### src/rtl/alu_pkg.sv
// Shared types for the digit-serial accumulator ALU.
// Holds the opcode encoding and the FSM state type.
package alu_pkg;

  typedef enum logic [2:0] {
    OP_ADD  = 3'd0,
    OP_SUB  = 3'd1,
    OP_AND  = 3'd2,
    OP_OR   = 3'd3,
    OP_XOR  = 3'd4,
    OP_LOAD = 3'd5,
    OP_CLR  = 3'd6,
    OP_PASS = 3'd7
  } op_t;

  typedef enum logic [1:0] {
    ST_IDLE = 2'd0,
    ST_RUN  = 2'd1,
    ST_DONE = 2'd2
  } state_t;

  function automatic logic is_arith(op_t o);
    return (o == OP_ADD) || (o == OP_SUB);
  endfunction

endpackage

### src/rtl/alu_digit_slice.sv
// One DIGIT-bit slice of the serial ALU datapath.
// Ripple full-adder chain; b is inverted for SUB.
module alu_digit_slice
  import alu_pkg::*;
#(
  parameter int DIGIT = 2
) (
  input  logic [DIGIT-1:0] a,
  input  logic [DIGIT-1:0] b,
  input  logic             cin,
  input  op_t              op,
  output logic [DIGIT-1:0] res,
  output logic             cout,
  output logic             cmsb
);

  logic [DIGIT-1:0] bx;
  logic [DIGIT-1:0] sum;
  logic [DIGIT:0]   c;

  always_comb begin
    bx   = b ^ {DIGIT{op == OP_SUB}};
    sum  = '0;
    c    = '0;
    c[0] = cin;
    for (int i = 0; i < DIGIT; i++) begin
      sum[i]   = a[i] ^ bx[i] ^ c[i];
      c[i+1]   = (a[i] & bx[i]) |
                 (c[i] & (a[i] ^ bx[i]));
    end
  end

  assign cout = c[DIGIT];
  assign cmsb = c[DIGIT-1];

  always_comb begin
    res = '0;
    unique case (op)
      OP_ADD:  res = sum;
      OP_SUB:  res = sum;
      OP_AND:  res = a & b;
      OP_OR:   res = a | b;
      OP_XOR:  res = a ^ b;
      OP_LOAD: res = b;
      OP_CLR:  res = '0;
      OP_PASS: res = a;
      default: res = '0;
    endcase
  end

endmodule

### src/rtl/alu_serial_acc.sv
// Digit-serial accumulator ALU, LS digit first.
// Define ALU_SAT_EN to clamp ADD/SUB on signed overflow.
module alu_serial_acc
  import alu_pkg::*;
#(
  parameter int WIDTH = 8,
  parameter int DIGIT = 2
) (
  input  logic             clk,
  input  logic             rst,
  input  logic             in_valid,
  output logic             in_ready,
  input  logic [2:0]       op,
  input  logic [WIDTH-1:0] operand,
  output logic [WIDTH-1:0] acc,
  output logic             out_valid,
  output logic             carry,
  output logic             overflow,
  output logic             zero
);

  localparam int N  = WIDTH / DIGIT;
  localparam int CW = (N > 1) ? $clog2(N) : 1;

  if (WIDTH % DIGIT != 0) begin : g_chk
    $error("WIDTH must be a multiple of DIGIT");
  end

  state_t           state;
  state_t           state_nx;
  logic [CW-1:0]    cnt;
  op_t              op_q;
  logic [WIDTH-1:0] a_sh;
  logic [WIDTH-1:0] b_sh;
  logic [WIDTH-1:0] r_sh;
  logic [WIDTH-1:0] res_full;
  logic [WIDTH-1:0] res_fin;
  logic [DIGIT-1:0] dig;
  logic             cy;
  logic             d_cout;
  logic             d_cmsb;
  logic             accept;
  logic             last;
  logic             arith;
  logic             ovf;

  assign accept = in_valid && in_ready;
  assign last   = (state == ST_RUN) &&
                  (cnt == CW'(N - 1));
  assign arith  = is_arith(op_q);
  assign ovf    = arith && (d_cmsb ^ d_cout);

  alu_digit_slice #(.DIGIT(DIGIT)) u_slice (
    .a    (a_sh[DIGIT-1:0]),
    .b    (b_sh[DIGIT-1:0]),
    .cin  (cy),
    .op   (op_q),
    .res  (dig),
    .cout (d_cout),
    .cmsb (d_cmsb)
  );

  // Final digit lands on top of the already-shifted partials
  assign res_full = (r_sh >> DIGIT) |
                    (WIDTH'(dig) << (WIDTH - DIGIT));

`ifdef ALU_SAT_EN
  // Wrapped MSB set means the true result was positive
  always_comb begin
    res_fin = res_full;
    if (ovf)
      res_fin = res_full[WIDTH-1] ?
                {1'b0, {(WIDTH-1){1'b1}}} :
                {1'b1, {(WIDTH-1){1'b0}}};
  end
`else
  assign res_fin = res_full;
`endif

  always_ff @(posedge clk) begin
    if (rst) state <= ST_IDLE;
    else     state <= state_nx;
  end

  always_comb begin
    state_nx = state;
    unique case (state)
      ST_IDLE: if (accept) state_nx = ST_RUN;
      ST_RUN:  if (last)   state_nx = ST_DONE;
      ST_DONE:             state_nx = ST_IDLE;
      default:             state_nx = ST_IDLE;
    endcase
  end

  always_comb begin
    in_ready  = (state == ST_IDLE);
    out_valid = (state == ST_DONE);
  end

  always_ff @(posedge clk) begin
    if (rst) begin
      cnt      <= '0;
      op_q     <= OP_ADD;
      a_sh     <= '0;
      b_sh     <= '0;
      r_sh     <= '0;
      cy       <= 1'b0;
      acc      <= '0;
      carry    <= 1'b0;
      overflow <= 1'b0;
      zero     <= 1'b0;
    end else if (accept) begin
      cnt  <= '0;
      op_q <= op_t'(op);
      a_sh <= acc;
      b_sh <= operand;
      r_sh <= '0;
      cy   <= (op_t'(op) == OP_SUB);
    end else if (state == ST_RUN) begin
      a_sh <= a_sh >> DIGIT;
      b_sh <= b_sh >> DIGIT;
      r_sh <= res_full;
      cy   <= d_cout;
      if (last) begin
        cnt      <= '0;
        acc      <= res_fin;
        carry    <= arith && d_cout;
        overflow <= ovf;
        zero     <= (res_fin == '0);
      end else begin
        cnt <= cnt + 1'b1;
      end
    end
  end

endmodule

### config.mk
export PLATFORM = asap7
export DESIGN_NAME = alu_serial_acc
export DESIGN_NICKNAME = d
export VERILOG_FILES = /design/src/rtl/alu_pkg.sv /design/src/rtl/alu_digit_slice.sv /design/src/rtl/alu_serial_acc.sv
export SDC_FILE = /design/constraint.sdc
export NUM_CORES = 1
export LEC_CHECK = 0
export BUFFER_PORTS_ARGS = -buffer_cell BUFx2_ASAP7_75t_R
export CORE_ASPECT_RATIO = 0.5
export CORE_UTILIZATION = 40
export CORNER = TC
export DETAILED_ROUTE_END_ITERATION = 12
export GPL_TIMING_DRIVEN = 0
export PLACE_DENSITY = 0.63
export SLEW_MARGIN = 20
export SYNTH_ARGS = -nofsm -noshare
export SYNTH_HDL_FRONTEND = slang
export SYNTH_SLANG_ARGS = --single-unit
### constraint.sdc
# times in ps, capacitances in fF
create_clock -name clk -period 460 [get_ports clk]
set_input_delay 0 -clock clk [delete_from_list [all_inputs] [get_ports clk]]
set_output_delay 0 -clock clk [all_outputs]
set_load 1 [all_outputs]
==> qor.txt, run 1 <==
status = complete, no violations
sequential element share of the synthesized area = 0.410
fraction of layout instances using a drive strength above 1 = 0.457
I/O pin total = 27
Detail Route M3 WL = 260 um
switching power = 59.9 uW
register share of total power = 0.454
total M4 wirelength after detailed routing = 25 um
Die Footprint = 113 um2
Max-Cap Viols = 0
detailed-router iteration count before antenna repair = 3
Peak Freq = 2530 MHz
clock group share of total power = 0.382
final design utilization = 0.493
half-perimeter wire length of the detailed placement result = 414 um
clock skew = 3.13 ps
maximum buffer depth of the clock tree = 2
maximum number of pins on one net before global-route repair = 14
most frequently used flop master after synthesis = DFFHQNx1_ASAP7_75t_R
total wirelength of the detailed-routed design = 574 um
Setup TNS = 0 ps
number of buffer cells added on primary ports = 25
post-synthesis cell count = 222
number of DRC violations after detailed-routing iteration 0 = 36
insertion delay of the later-clocked pin in the worst-skew pair = 56 ps
IR drop worst, VDD = 2.64 mV
critical path capture point type = register
weighted congestion reported at the end of routability-driven placement = 0.504
CTS Root Cell = BUFx4_ASAP7_75t_R
antenna cell count = 0
first-pass GRT wire length = 918 um
switching share of power = 0.241
clk slew on worst S/H paths = 24 ps
clock sinks = 41
vertical extent of the die = 8.03 um
filler cell count = 376
wire length on M2 = 259 um
post-DR vias/cell = 6.66
CTS tree = done
effective utilization at floorplan = 0.407
Layout Nets = 293
Post-synth ARST share = 0
Req. time, crit path = 513 ps
combinational power share = 0.164
Worst setup SP type = register
mean cell area of the mapped netlist = 0.131 um2
final instance count without filler cells = 322
placeable core region = 71.5 um2
total power consumption of the routed design = 249 uW
final hold viol count = 0
Crit path arrival time = 448 ps
max_slew headroom = 0.762
power per cell area = 7050 nW/um2
post-synthesis sequential element count = 41
startpoint-to-endpoint class of the critical path = reg -> reg
post-route clock period utilization = 0.858
type of the tightest min-delay check = in -> reg
DRC violation count after routing = 0
post-synthesis instance area = 29.1 um2
Static Leak = 32.6 nW
routed via count = 2145
Final setup violation count = 0
total internal power = 189 uW
die width = 14.1 um
Yosys warnings = 1
overall overflow remaining after global route = 0
Tightest Pin Transition = 76.3 ps
relative area change from synthesis to final layout = 21.1%
syn_nets = 238
setup repair after global routing missed its margin = no
largest fanout on the critical path = 10
Cells after DPL = 291
final number of max-transition violations = 0
number of global-route vias before repair = 1936
std cell rows = 22
number of distinct library cells after synthesis = 28
WL per Instance = 1.78 um
post-route antenna net violation count = 0
Period minus WS final = 395 ps
overall track demand over capacity in global routing = 0.0644
number of CTS-inserted buffers = 5
H-tree depth reported by CTS = 2
-- cells by family after synthesis --
logic type | count (synthesis) | synth area share
flops | 41 | 0.410
xor+xnor | 3 | 0.0165
compound gates | 63 | 0.257
buf+inv | 44 | 0.0926
simple gates | 69 | 0.209
fa+ha+maj | 2 | 0.0140
-- worst paths after layout --
check / from / endpoint / slack (ps) / depth (start not counted)
worst max-delay path: op_q[1] / zero / 65 / 10
worst min-delay path: operand[0] / b_sh[0] / 1 / 4
worst max register to register: op_q[1] / zero / 65 / 10
worst min register to register: cnt[0] / cnt[0] / 69 / 2
-- timing repair --
item | in CTS | in global routing
endpoints found under the hold margin | 20 | 0
hold buffers | 23 | 0
setup buffers | 0 | 0
resized for setup | 0 | 0
-- power groups by stage --
stage | Sequential [mW] | Clock (mW) | Combinational [mW]
after floorplan | 0.117 | 0 | 0.0312
after global placement | 0.117 | 0 | 0.0370
after detailed placement | 0.117 | 0 | 0.0373
after CTS | 0.113 | 0.0961 | 0.0408
after global routing | 0.113 | 0.0988 | 0.0427
final | 0.113 | 0.0950 | 0.0409
-- synthesized netlist by cell type (2+ instances only) --
library cell / count / area (um2)
DFFHQNx1_ASAP7_75t_R: 41 / 12.0
INVx1_ASAP7_75t_R: 28 / 1.22
NAND2x1_ASAP7_75t_R: 21 / 1.84
OA21x2_ASAP7_75t_R: 19 / 1.94
OA211x2_ASAP7_75t_R: 18 / 2.10
NOR2x1_ASAP7_75t_R: 17 / 1.49
AND2x2_ASAP7_75t_R: 10 / 0.875
BUFx2_ASAP7_75t_R: 8 / 0.583
OR3x1_ASAP7_75t_R: 8 / 0.700
AND3x1_ASAP7_75t_R: 6 / 0.525
AO32x1_ASAP7_75t_R: 6 / 0.700
AOI21x1_ASAP7_75t_R: 6 / 0.700
OAI22x1_ASAP7_75t_R: 6 / 0.875
AOI211x1_ASAP7_75t_R: 4 / 0.700
BUFx3_ASAP7_75t_R: 3 / 0.262
OR2x2_ASAP7_75t_R: 3 / 0.262
AND4x1_ASAP7_75t_R: 2 / 0.204
BUFx4f_ASAP7_75t_R: 2 / 0.233
BUFx6f_ASAP7_75t_R: 2 / 0.292
FAx1_ASAP7_75t_R: 2 / 0.408
OR4x1_ASAP7_75t_R: 2 / 0.204
XNOR2x2_ASAP7_75t_R: 2 / 0.321
-- cell usage in the layout, fill, tap and decap left out --
cell                  Yosys  final
XNOR2x2_ASAP7_75t_R       2      2
INVx1_ASAP7_75t_R        28     28
OR3x1_ASAP7_75t_R         8      8
NOR2x1_ASAP7_75t_R       17     17
BUFx4f_ASAP7_75t_R        2      2
OR4x1_ASAP7_75t_R         2      2
BUFx6f_ASAP7_75t_R        2      2
FAx1_ASAP7_75t_R          2      2
OR2x2_ASAP7_75t_R         3      3
AND3x1_ASAP7_75t_R        6      6
AOI211x1_ASAP7_75t_R      4      4
OA21x2_ASAP7_75t_R       19     19
AOI22x1_ASAP7_75t_R       1      1
AO33x2_ASAP7_75t_R        1      1
AO21x2_ASAP7_75t_R        1      1
BUFx10_ASAP7_75t_R        0      2
XOR2x2_ASAP7_75t_R        1      1
BUFx24_ASAP7_75t_R        0      1
BUFx3_ASAP7_75t_R         3      3
DFFHQNx1_ASAP7_75t_R     41     41
AO21x1_ASAP7_75t_R        1      1
AND4x1_ASAP7_75t_R        2      2
AO32x1_ASAP7_75t_R        6      6
NAND2x1_ASAP7_75t_R      21     21
OAI22x1_ASAP7_75t_R       6      6
OA211x2_ASAP7_75t_R      18     18
AND2x2_ASAP7_75t_R       10     10
BUFx2_ASAP7_75t_R         8     56
AOI21x1_ASAP7_75t_R       6      6
BUFx4_ASAP7_75t_R         0      5
INVx5_ASAP7_75t_R         1      1
-- critical path, cell delays in order, from the launching register on --
cell	delay [ps]
DFFHQNx1_ASAP7_75t_R	62
BUFx6f_ASAP7_75t_R	27
NAND2x1_ASAP7_75t_R	19
NOR2x1_ASAP7_75t_R	20
XNOR2x2_ASAP7_75t_R	40
FAx1_ASAP7_75t_R	28
INVx1_ASAP7_75t_R	22
FAx1_ASAP7_75t_R	70
OA211x2_ASAP7_75t_R	35
OA21x2_ASAP7_75t_R	24
AO33x2_ASAP7_75t_R	41
-- through the flow --
step	setup slack [ps]	cell area [um2]	hold WS (ps)
6_report	65.1	35.3	1.29
5_1_grt	52.1	35.3	0.485
4_1_cts	67.2	35.3	0.420
3_5_place_dp	71.7	32.2	23.9
3_3_place_gp	73.7	32.2	23.7
2_1_floorplan	96.7	29.1	9.97
-- layer usage --
metal | vias to the layer above | track usage | part of all wire
M2 | 1187 | 0.152 | 0.45
M4 | 29 | 0.0170 | 0.044
M5 | 0 | 0.0271 | 0.051
M7 | - | 0 | 0
M6 | 0 | 0 | 0
M3 | 73 | 0.119 | 0.45
M1 | 856 | - | -
-- cell type report --
| type | count | area [um2] | area share |
|---|---|---|---|
| buffer | 15 | 1.37 | 0.0389 |
| clock buffer | 8 | 1.36 | 0.0384 |
| inverter | 29 | 1.33 | 0.0376 |
| multi-input combinational | 137 | 14.5 | 0.410 |
| sequential | 41 | 12.0 | 0.339 |
| tap | 44 | 1.28 | 0.0364 |
| timing repair buffer | 48 | 3.50 | 0.0992 |
-- sequential cells by signal, summed over array words and instances (netlist names) --
| name | flops |
|---|---|
| a_sh | 8 |
| acc | 8 |
| b_sh | 8 |
| carry | 1 |
| cnt | 2 |
| cy | 1 |
| op_q | 3 |
| overflow | 1 |
| r_sh | 6 |
| state | 2 |
| zero | 1 |
No activity file was read; power rests on OpenSTA's default activity.
==> run 2: changes to the inputs <==
--- a/config.mk
+++ b/config.mk
@@ -5,6 +5,7 @@
 export SDC_FILE = /design/constraint.sdc
 export NUM_CORES = 1
 export LEC_CHECK = 0
+export ABC_AREA = 1
 export BUFFER_PORTS_ARGS = -buffer_cell BUFx2_ASAP7_75t_R
 export CORE_ASPECT_RATIO = 0.5
 export CORE_UTILIZATION = 40
==> run 2 against run 1 <==
Net effect: clock power is 36% lower; worst hold slack improved by 4.2 ps; clock-buffer cell count fell by 1; fmax is 3.6% lower; final area is essentially flat; sequential share of layout area is essentially flat; non-clock buffer count shrank 7; total power shrank 16%; routed wire length fell by 1.2%; combinational power decreased by 9.3%; clock skew about the same; first-iteration DRC count shrank 53%; largest power group unchanged.
==> qor.txt, run 2 <==
critical path capture point type = register (unchanged)
overall track demand over capacity in global routing = 0.0636 (was 0.0644)
mean cell area of the mapped netlist = 0.124 um2 (was 0.131 um2)
overall overflow remaining after global route = 0 (unchanged)
startpoint-to-endpoint class of the critical path = reg -> reg (unchanged)
antenna cell count = 0 (unchanged)
power per cell area = 5930 nW/um2 (was 7050 nW/um2)
insertion delay of the later-clocked pin in the worst-skew pair = 56 ps (about the same)
first-pass GRT wire length = 926 um (was 918 um)
Resized Gates After CTS = 0 (unchanged)
WL per Instance = 1.67 um (was 1.78 um)
type of the tightest min-delay check = in -> reg (unchanged)
routed via count = 2233 (was 2145)
Max-Cap Viols = 0 (unchanged)
post-DR vias/cell = 6.57 (was 6.66)
H-tree depth reported by CTS = 2 (unchanged)
number of buffer cells added on primary ports = 25 (unchanged)
register area = 12.0 um2 (unchanged)
I/O pin total = 27 (unchanged)
post-route clock period utilization = 0.891 (was 0.858)
Layout Nets = 311 (was 293)
weighted congestion reported at the end of routability-driven placement = 0.539 (was 0.504)
half-perimeter wire length of the detailed placement result = 418 um (was 414 um)
post-CTS repair timing setup buffer count = 0 (unchanged)
total power consumption of the routed design = 209 uW (was 249 uW)
number of distinct library cells after synthesis = 30 (was 28)
Cells after DPL = 311 (was 291)
commonest cells after routing, fill and taps aside = BUFx2_ASAP7_75t_R, INVx1_ASAP7_75t_R, DFFHQNx1_ASAP7_75t_R (was BUFx2_ASAP7_75t_R, DFFHQNx1_ASAP7_75t_R, INVx1_ASAP7_75t_R)
Synth area leader = DFFHQNx1_ASAP7_75t_R (unchanged)
clk slew on worst S/H paths = 24 ps (about the same)
Period minus WS final = 410 ps (was 395 ps)
max_slew headroom = 0.791 (was 0.762)
multi-input combinational cell area = 15.0 um2 (was 14.5 um2)
post-route antenna net violation count = 0 (unchanged)
filler cell count = 387 (was 376)
most frequently used flop master after synthesis = DFFHQNx1_ASAP7_75t_R (unchanged)
number of global-route vias before repair = 2059 (was 1936)
IR drop worst, VDD = 2.10 mV (was 2.64 mV)
CTS Root Cell = BUFx4_ASAP7_75t_R (unchanged)
Crit path arrival time = 463 ps (was 448 ps)
detailed-router iteration count before antenna repair = 4 (was 3)
post-synthesis instance area = 29.9 um2 (was 29.1 um2)
largest fanout on the critical path = 5 (was 10)
registers with the most flip-flops = a_sh x8, acc x8, b_sh x8 (unchanged)
Tightest Pin Transition = 66.7 ps (was 76.3 ps)
most used standard cell by instance count after synthesis = INVx1_ASAP7_75t_R (was DFFHQNx1_ASAP7_75t_R)
final design utilization = 0.489 (was 0.493)
sequential element share of the synthesized area = 0.400 (was 0.410)
placeable core region = 72.2 um2 (was 71.5 um2)
number of CTS-inserted buffers = 5 (unchanged)
Peak Freq = 2440 MHz (was 2530 MHz)
std cell rows = 22 (unchanged)
Yosys warnings = 1 (unchanged)
post-synthesis cell count = 242 (was 222)
ranking of synthesized cells by instance count = INVx1_ASAP7_75t_R, DFFHQNx1_ASAP7_75t_R, AND2x2_ASAP7_75t_R (was DFFHQNx1_ASAP7_75t_R, INVx1_ASAP7_75t_R, NAND2x1_ASAP7_75t_R)
Post-synth ARST share = 0 (unchanged)
final hold viol count = 0 (unchanged)
post-synthesis sequential element count = 41 (unchanged)
status = complete, no violations (unchanged)
# hold bufs at CTS = 21 (was 23)
commonest non-fill, non-tap cell in the layout = BUFx2_ASAP7_75t_R (unchanged)
setup repair after global routing missed its margin = no (unchanged)
relative area change from synthesis to final layout = 18.1% (was 21.1%)
hold-critical path depth = 5 (was 4)
Worst setup SP type = register (unchanged)
vertical extent of the die = 8.11 um (was 8.03 um)
total wirelength of the detailed-routed design = 567 um (was 574 um)
CTS tree = done (unchanged)
worst reg-to-reg path cell count = 11 (was 10)
syn_nets = 258 (was 238)
effective utilization at floorplan = 0.414 (was 0.407)
clock skew = 3.12 ps (was 3.13 ps)
smallest hold slack = 5.52 ps (was 1.29 ps)
final instance count without filler cells = 340 (was 322)
maximum number of pins on one net before global-route repair = 13 (was 14)
Req. time, crit path = 514 ps (was 513 ps)
die width = 14.2 um (was 14.1 um)
number of DRC violations after detailed-routing iteration 0 = 17 (was 36)
Final setup violation count = 0 (unchanged)
Die Footprint = 115 um2 (was 113 um2)
setup slack of the most critical reg-to-reg path = 50 ps (was 65 ps)
maximum buffer depth of the clock tree = 2 (unchanged)
leading post-synthesis cells by cell area = DFFHQNx1_ASAP7_75t_R, AND2x2_ASAP7_75t_R, AO32x1_ASAP7_75t_R (was DFFHQNx1_ASAP7_75t_R, OA211x2_ASAP7_75t_R, OA21x2_ASAP7_75t_R)
top cell type's share of synthesized area = 0.400 (was 0.410)
Setup TNS = 0 ps (unchanged)
Static Leak = 32.8 nW (was 32.6 nW)
DRC violation count after routing = 0 (unchanged)
clock sinks = 41 (unchanged)
fraction of layout instances using a drive strength above 1 = 0.372 (was 0.457)
final number of max-transition violations = 0 (unchanged)
[run 2: layout make-up]
| type | count | share of cell area |
|---|---|---|
| inverter | 46 | 0.0595 |
| sequential | 41 | 0.339 |
| timing repair buffer | 46 | 0.0950 |
| buffer | 10 | 0.0240 |
| clock inverter | 1 | 0.00207 |
| tap | 44 | 0.0363 |
| multi-input combinational | 145 | 0.425 |
| clock buffer | 7 | 0.0198 |
[run 2: stage by stage]
stage               setup slack [ps]  area, um2
CTS                             56.1       35.3
finish                          50.2       35.3
detailed placement              79.2       33.0
floorplan                        108       29.9
global placement                86.4       33.0
global route                    36.9       35.3
[run 2: worst paths after layout]
kind                              start  endpoint
worst max-delay path            op_q[0]      zero
worst min-delay path              op[0]   op_q[0]
worst max register to register  op_q[0]      zero
worst min register to register   acc[0]    acc[0]
[run 2: cell families (layout without fill, tap and decap cells)]
family	after synthesis	after routing	share of synthesized area
AOI/OAI and AO/OA	67	67	0.244
xor gates and xnor gates	3	3	0.0161
adders and majority gates	2	2	0.0137
buffers and inverters	56	110	0.0985
DFF	41	41	0.400
and+or+nand+nor	73	73	0.228
[run 2: worst max-delay path: stages (launching register included)]
cell and delay, ps:
DFFHQNx1_ASAP7_75t_R 69, INVx1_ASAP7_75t_R 39, AND3x1_ASAP7_75t_R 40, XOR2x2_ASAP7_75t_R 32, FAx1_ASAP7_75t_R 30, INVx1_ASAP7_75t_R 24, FAx1_ASAP7_75t_R 70, OAI21x1_ASAP7_75t_R 23
OAI21x1_ASAP7_75t_R 24, NAND2x1_ASAP7_75t_R 23, AOI21x1_ASAP7_75t_R 12, BUFx2_ASAP7_75t_R 20
[run 2: layer usage]
metal / GRT usage / routed length (um) / vias to the layer above / part of all wire
M6: 0 / 0 / 0 / 0
M2: 0.154 / 230 / 1180 / 0.41
M5: 0.0283 / 29 / 0 / 0.051
M4: 0.0158 / 50 / 30 / 0.088
M3: 0.114 / 256 / 127 / 0.45
M7: 0 / 0 / - / 0
M1: - / - / 896 / -
[run 2: report_power, final]
part	switching (mW)	internal [mW]	leakage, nW
sequential	0.00213	0.109	9.06
clock	0.0345	0.0267	0.878
combinational	0.0202	0.0170	22.9
==> run 3: changes to the inputs <==
--- a/config.mk
+++ b/config.mk
@@ -12,7 +12,6 @@
 export CORNER = TC
 export DETAILED_ROUTE_END_ITERATION = 12
 export GPL_TIMING_DRIVEN = 0
-export PLACE_DENSITY = 0.63
 export SLEW_MARGIN = 20
 export SYNTH_ARGS = -nofsm -noshare
 export SYNTH_HDL_FRONTEND = slang
==> run 3 against run 2 <==
Net effect: clock power increased by 10%; sequential share of layout area fell by 0.084 points; final area up 0.25%.
==> qor.txt, run 3 (synthesis gave the netlist of run 2 again) <==
power per cell area = 6090 nW/um2 (was 5930 nW/um2)
routed via count = 2186 (was 2233)
Static Leak = 33.0 nW (was 32.8 nW)
DRC violation count after routing = 0 (unchanged)
I/O pin total = 27 (unchanged)
post-route clock period utilization = 0.884 (was 0.891)
Layout Nets = 311 (unchanged)
Cells after DPL = 311 (unchanged)
clock sinks = 41 (unchanged)
clk slew on worst S/H paths = 24 ps (about the same)
effective utilization at floorplan = 0.414 (unchanged)
first-pass GRT wire length = 951 um (was 926 um)
maximum number of pins on one net before global-route repair = 14 (was 13)
H-tree depth reported by CTS = 2 (unchanged)
insertion delay of the later-clocked pin in the worst-skew pair = 57 ps (was 56 ps)
WL per Instance = 1.70 um (was 1.67 um)
M4 track utilization from global routing = 0.0186 (was 0.0158)
relative area change from synthesis to final layout = 18.4% (was 18.1%)
weighted congestion reported at the end of routability-driven placement = 0.533 (was 0.539)
type of the tightest min-delay check = in -> reg (unchanged)
slowest cell on the critical path = FAx1_ASAP7_75t_R (unchanged)
RR Startpoint = op_q[0] (unchanged)
Tightest Pin Transition = 66.1 ps (was 66.7 ps)
startpoint-to-endpoint class of the critical path = reg -> reg (unchanged)
CTS Root Cell = BUFx4_ASAP7_75t_R (unchanged)
worst setup margin = 53.5 ps (was 50.2 ps)
Resized Gates After CTS = 0 (unchanged)
fraction of M3 tracks used by global routing = 0.118 (was 0.114)
overall overflow remaining after global route = 0 (unchanged)
max_slew headroom = 0.793 (was 0.791)
post-route antenna net violation count = 0 (unchanged)
final cell area excluding filler cells = 35.4 um2 (was 35.3 um2)
Crit path arrival time = 462 ps (was 463 ps)
Setup TNS = 0 ps (unchanged)
FF-to-FF End = zero (unchanged)
Worst Path Buf+Inv = 3 (unchanged)
IR drop worst, VDD = 2.12 mV (was 2.10 mV)
total wirelength of the detailed-routed design = 577 um (was 567 um)
placeable core region = 72.2 um2 (unchanged)
half-perimeter wire length of the detailed placement result = 429 um (was 418 um)
final instance count without filler cells = 340 (unchanged)
largest fanout on the critical path = 5 (unchanged)
number of global-route vias before repair = 2090 (was 2059)
Max-Cap Viols = 0 (unchanged)
maximum buffer depth of the clock tree = 2 (unchanged)
number of CTS-inserted buffers = 5 (unchanged)
Max stage delay on crit path = 70 ps (about the same)
antenna cell count = 0 (unchanged)
CTS tree = done (unchanged)
post-DR vias/cell = 6.43 (was 6.57)
fraction of layout instances using a drive strength above 1 = 0.372 (unchanged)
final hold viol count = 0 (unchanged)
number of DRC violations after detailed-routing iteration 0 = 53 (was 17)
global routing usage on M2 = 0.160 (was 0.154)
final number of max-transition violations = 0 (unchanged)
status = complete, no violations (unchanged)
worst reg-to-reg path cell count = 11 (unchanged)
instance area at placement = 33.0 um2 (unchanged)
Period minus WS final = 406 ps (was 410 ps)
commonest non-fill, non-tap cell in the layout = BUFx2_ASAP7_75t_R (unchanged)
family of cells with the greatest summed delay on the critical path = adder cells (unchanged)
overall track demand over capacity in global routing = 0.0652 (was 0.0636)
number of buffer cells added on primary ports = 25 (unchanged)
Peak Freq = 2460 MHz (was 2440 MHz)
setup repair after global routing missed its margin = no (unchanged)
setup slack of the most critical reg-to-reg path = 54 ps (was 50 ps)
registers with the most flip-flops = a_sh x8, acc x8, b_sh x8 (unchanged)
critical path capture point type = register (unchanged)
hold-critical path depth = 5 (unchanged)
clock skew = 3.49 ps (was 3.12 ps)
Worst setup SP type = register (unchanged)
Req. time, crit path = 516 ps (was 514 ps)
Die Footprint = 115 um2 (unchanged)
layer carrying the most global-route usage = M2 (unchanged)
Cell Chain, Critical Path = INVx1 > AND3x1 > XOR2x2 > FAx1 > INVx1 > FAx1 > OAI21x1 > OAI21x1 > NAND2x1 > AOI21x1 > BUFx2 (unchanged)
detailed-router iteration count before antenna repair = 3 (was 4)
Worst Setup Slack post-DPL = 74.8 ps (was 79.2 ps)
hold worst-path end = op_q[0] (unchanged)
commonest cells after routing, fill and taps aside = BUFx2_ASAP7_75t_R, INVx1_ASAP7_75t_R, DFFHQNx1_ASAP7_75t_R (unchanged)
die width = 14.2 um (unchanged)
beginning of the worst hold path = op[0] (unchanged)
vertical extent of the die = 8.11 um (unchanged)
std cell rows = 22 (unchanged)
Final setup violation count = 0 (unchanged)
[run 3: how the worst max path moves through the flow]
| stage | from | end | slack, ps | cells past startpoint |
|---|---|---|---|---|
| after floorplan | op_q[0] | overflow | 108 | 9 |
| after global placement | op_q[0] | zero | 86 | 10 |
| after detailed placement | op_q[0] | zero | 75 | 10 |
| after CTS | op_q[0] | zero | 53 | 11 |
| after global routing | op_q[0] | zero | 32 | 11 |
| final | op_q[0] | zero | 54 | 11 |
[run 3: layout make-up]
| cell class | instances | area, um2 |
|---|---|---|
| Sequential cell | 41 | 12.0 |
| Buffer | 10 | 0.846 |
| Tap cell | 44 | 1.28 |
| Timing Repair Buffer | 46 | 3.35 |
| Clock buffer | 6 | 0.714 |
| Multi-Input combinational cell | 145 | 15.0 |
| Clock inverter | 2 | 0.146 |
| Fill cell | 377 | 36.8 |
| Inverter | 46 | 2.10 |
[run 3: metal layers]
layer / vias up / routed length [um]
M7: - / 0
M6: 0 / 0
M5: 0 / 25
M4: 30 / 48
M3: 101 / 257
M2: 1159 / 245
M1: 896 / -
[run 3: what timing repair did]
action                     in CTS  in global routing
setup buffers                   0                  0
hold buffers                   21                  0
setup endpoints to repair       0                  0
hold endpoints to repair       18                  0
[run 3: report_power, final]
group | internal, mW | leakage (nW) | switching [mW] | total, mW
Sequential | 0.109 | 9.06 | 0.00214 | 0.111
Clock | 0.0306 | 1.06 | 0.0368 | 0.0674
Combinational | 0.0169 | 22.9 | 0.0200 | 0.0370
[run 3: tightest hold or removal path, cell delays in order]
cell                delay [ps]
BUFx2_ASAP7_75t_R           15
BUFx2_ASAP7_75t_R           17
INVx1_ASAP7_75t_R           10
NOR2x1_ASAP7_75t_R          10
AO32x1_ASAP7_75t_R          25
[run 3: per-stage QoR]
step | power, mW | hold slack, ps | util
2_1_floorplan | 0.143 | 16.6 | -
4_1_cts | 0.216 | 4.75 | 0.490
3_5_place_dp | 0.150 | 24.4 | 0.457
5_1_grt | 0.221 | 5.33 | 0.490
3_3_place_gp | 0.149 | 23.1 | 0.457
6_report | 0.215 | 5.10 | 0.490
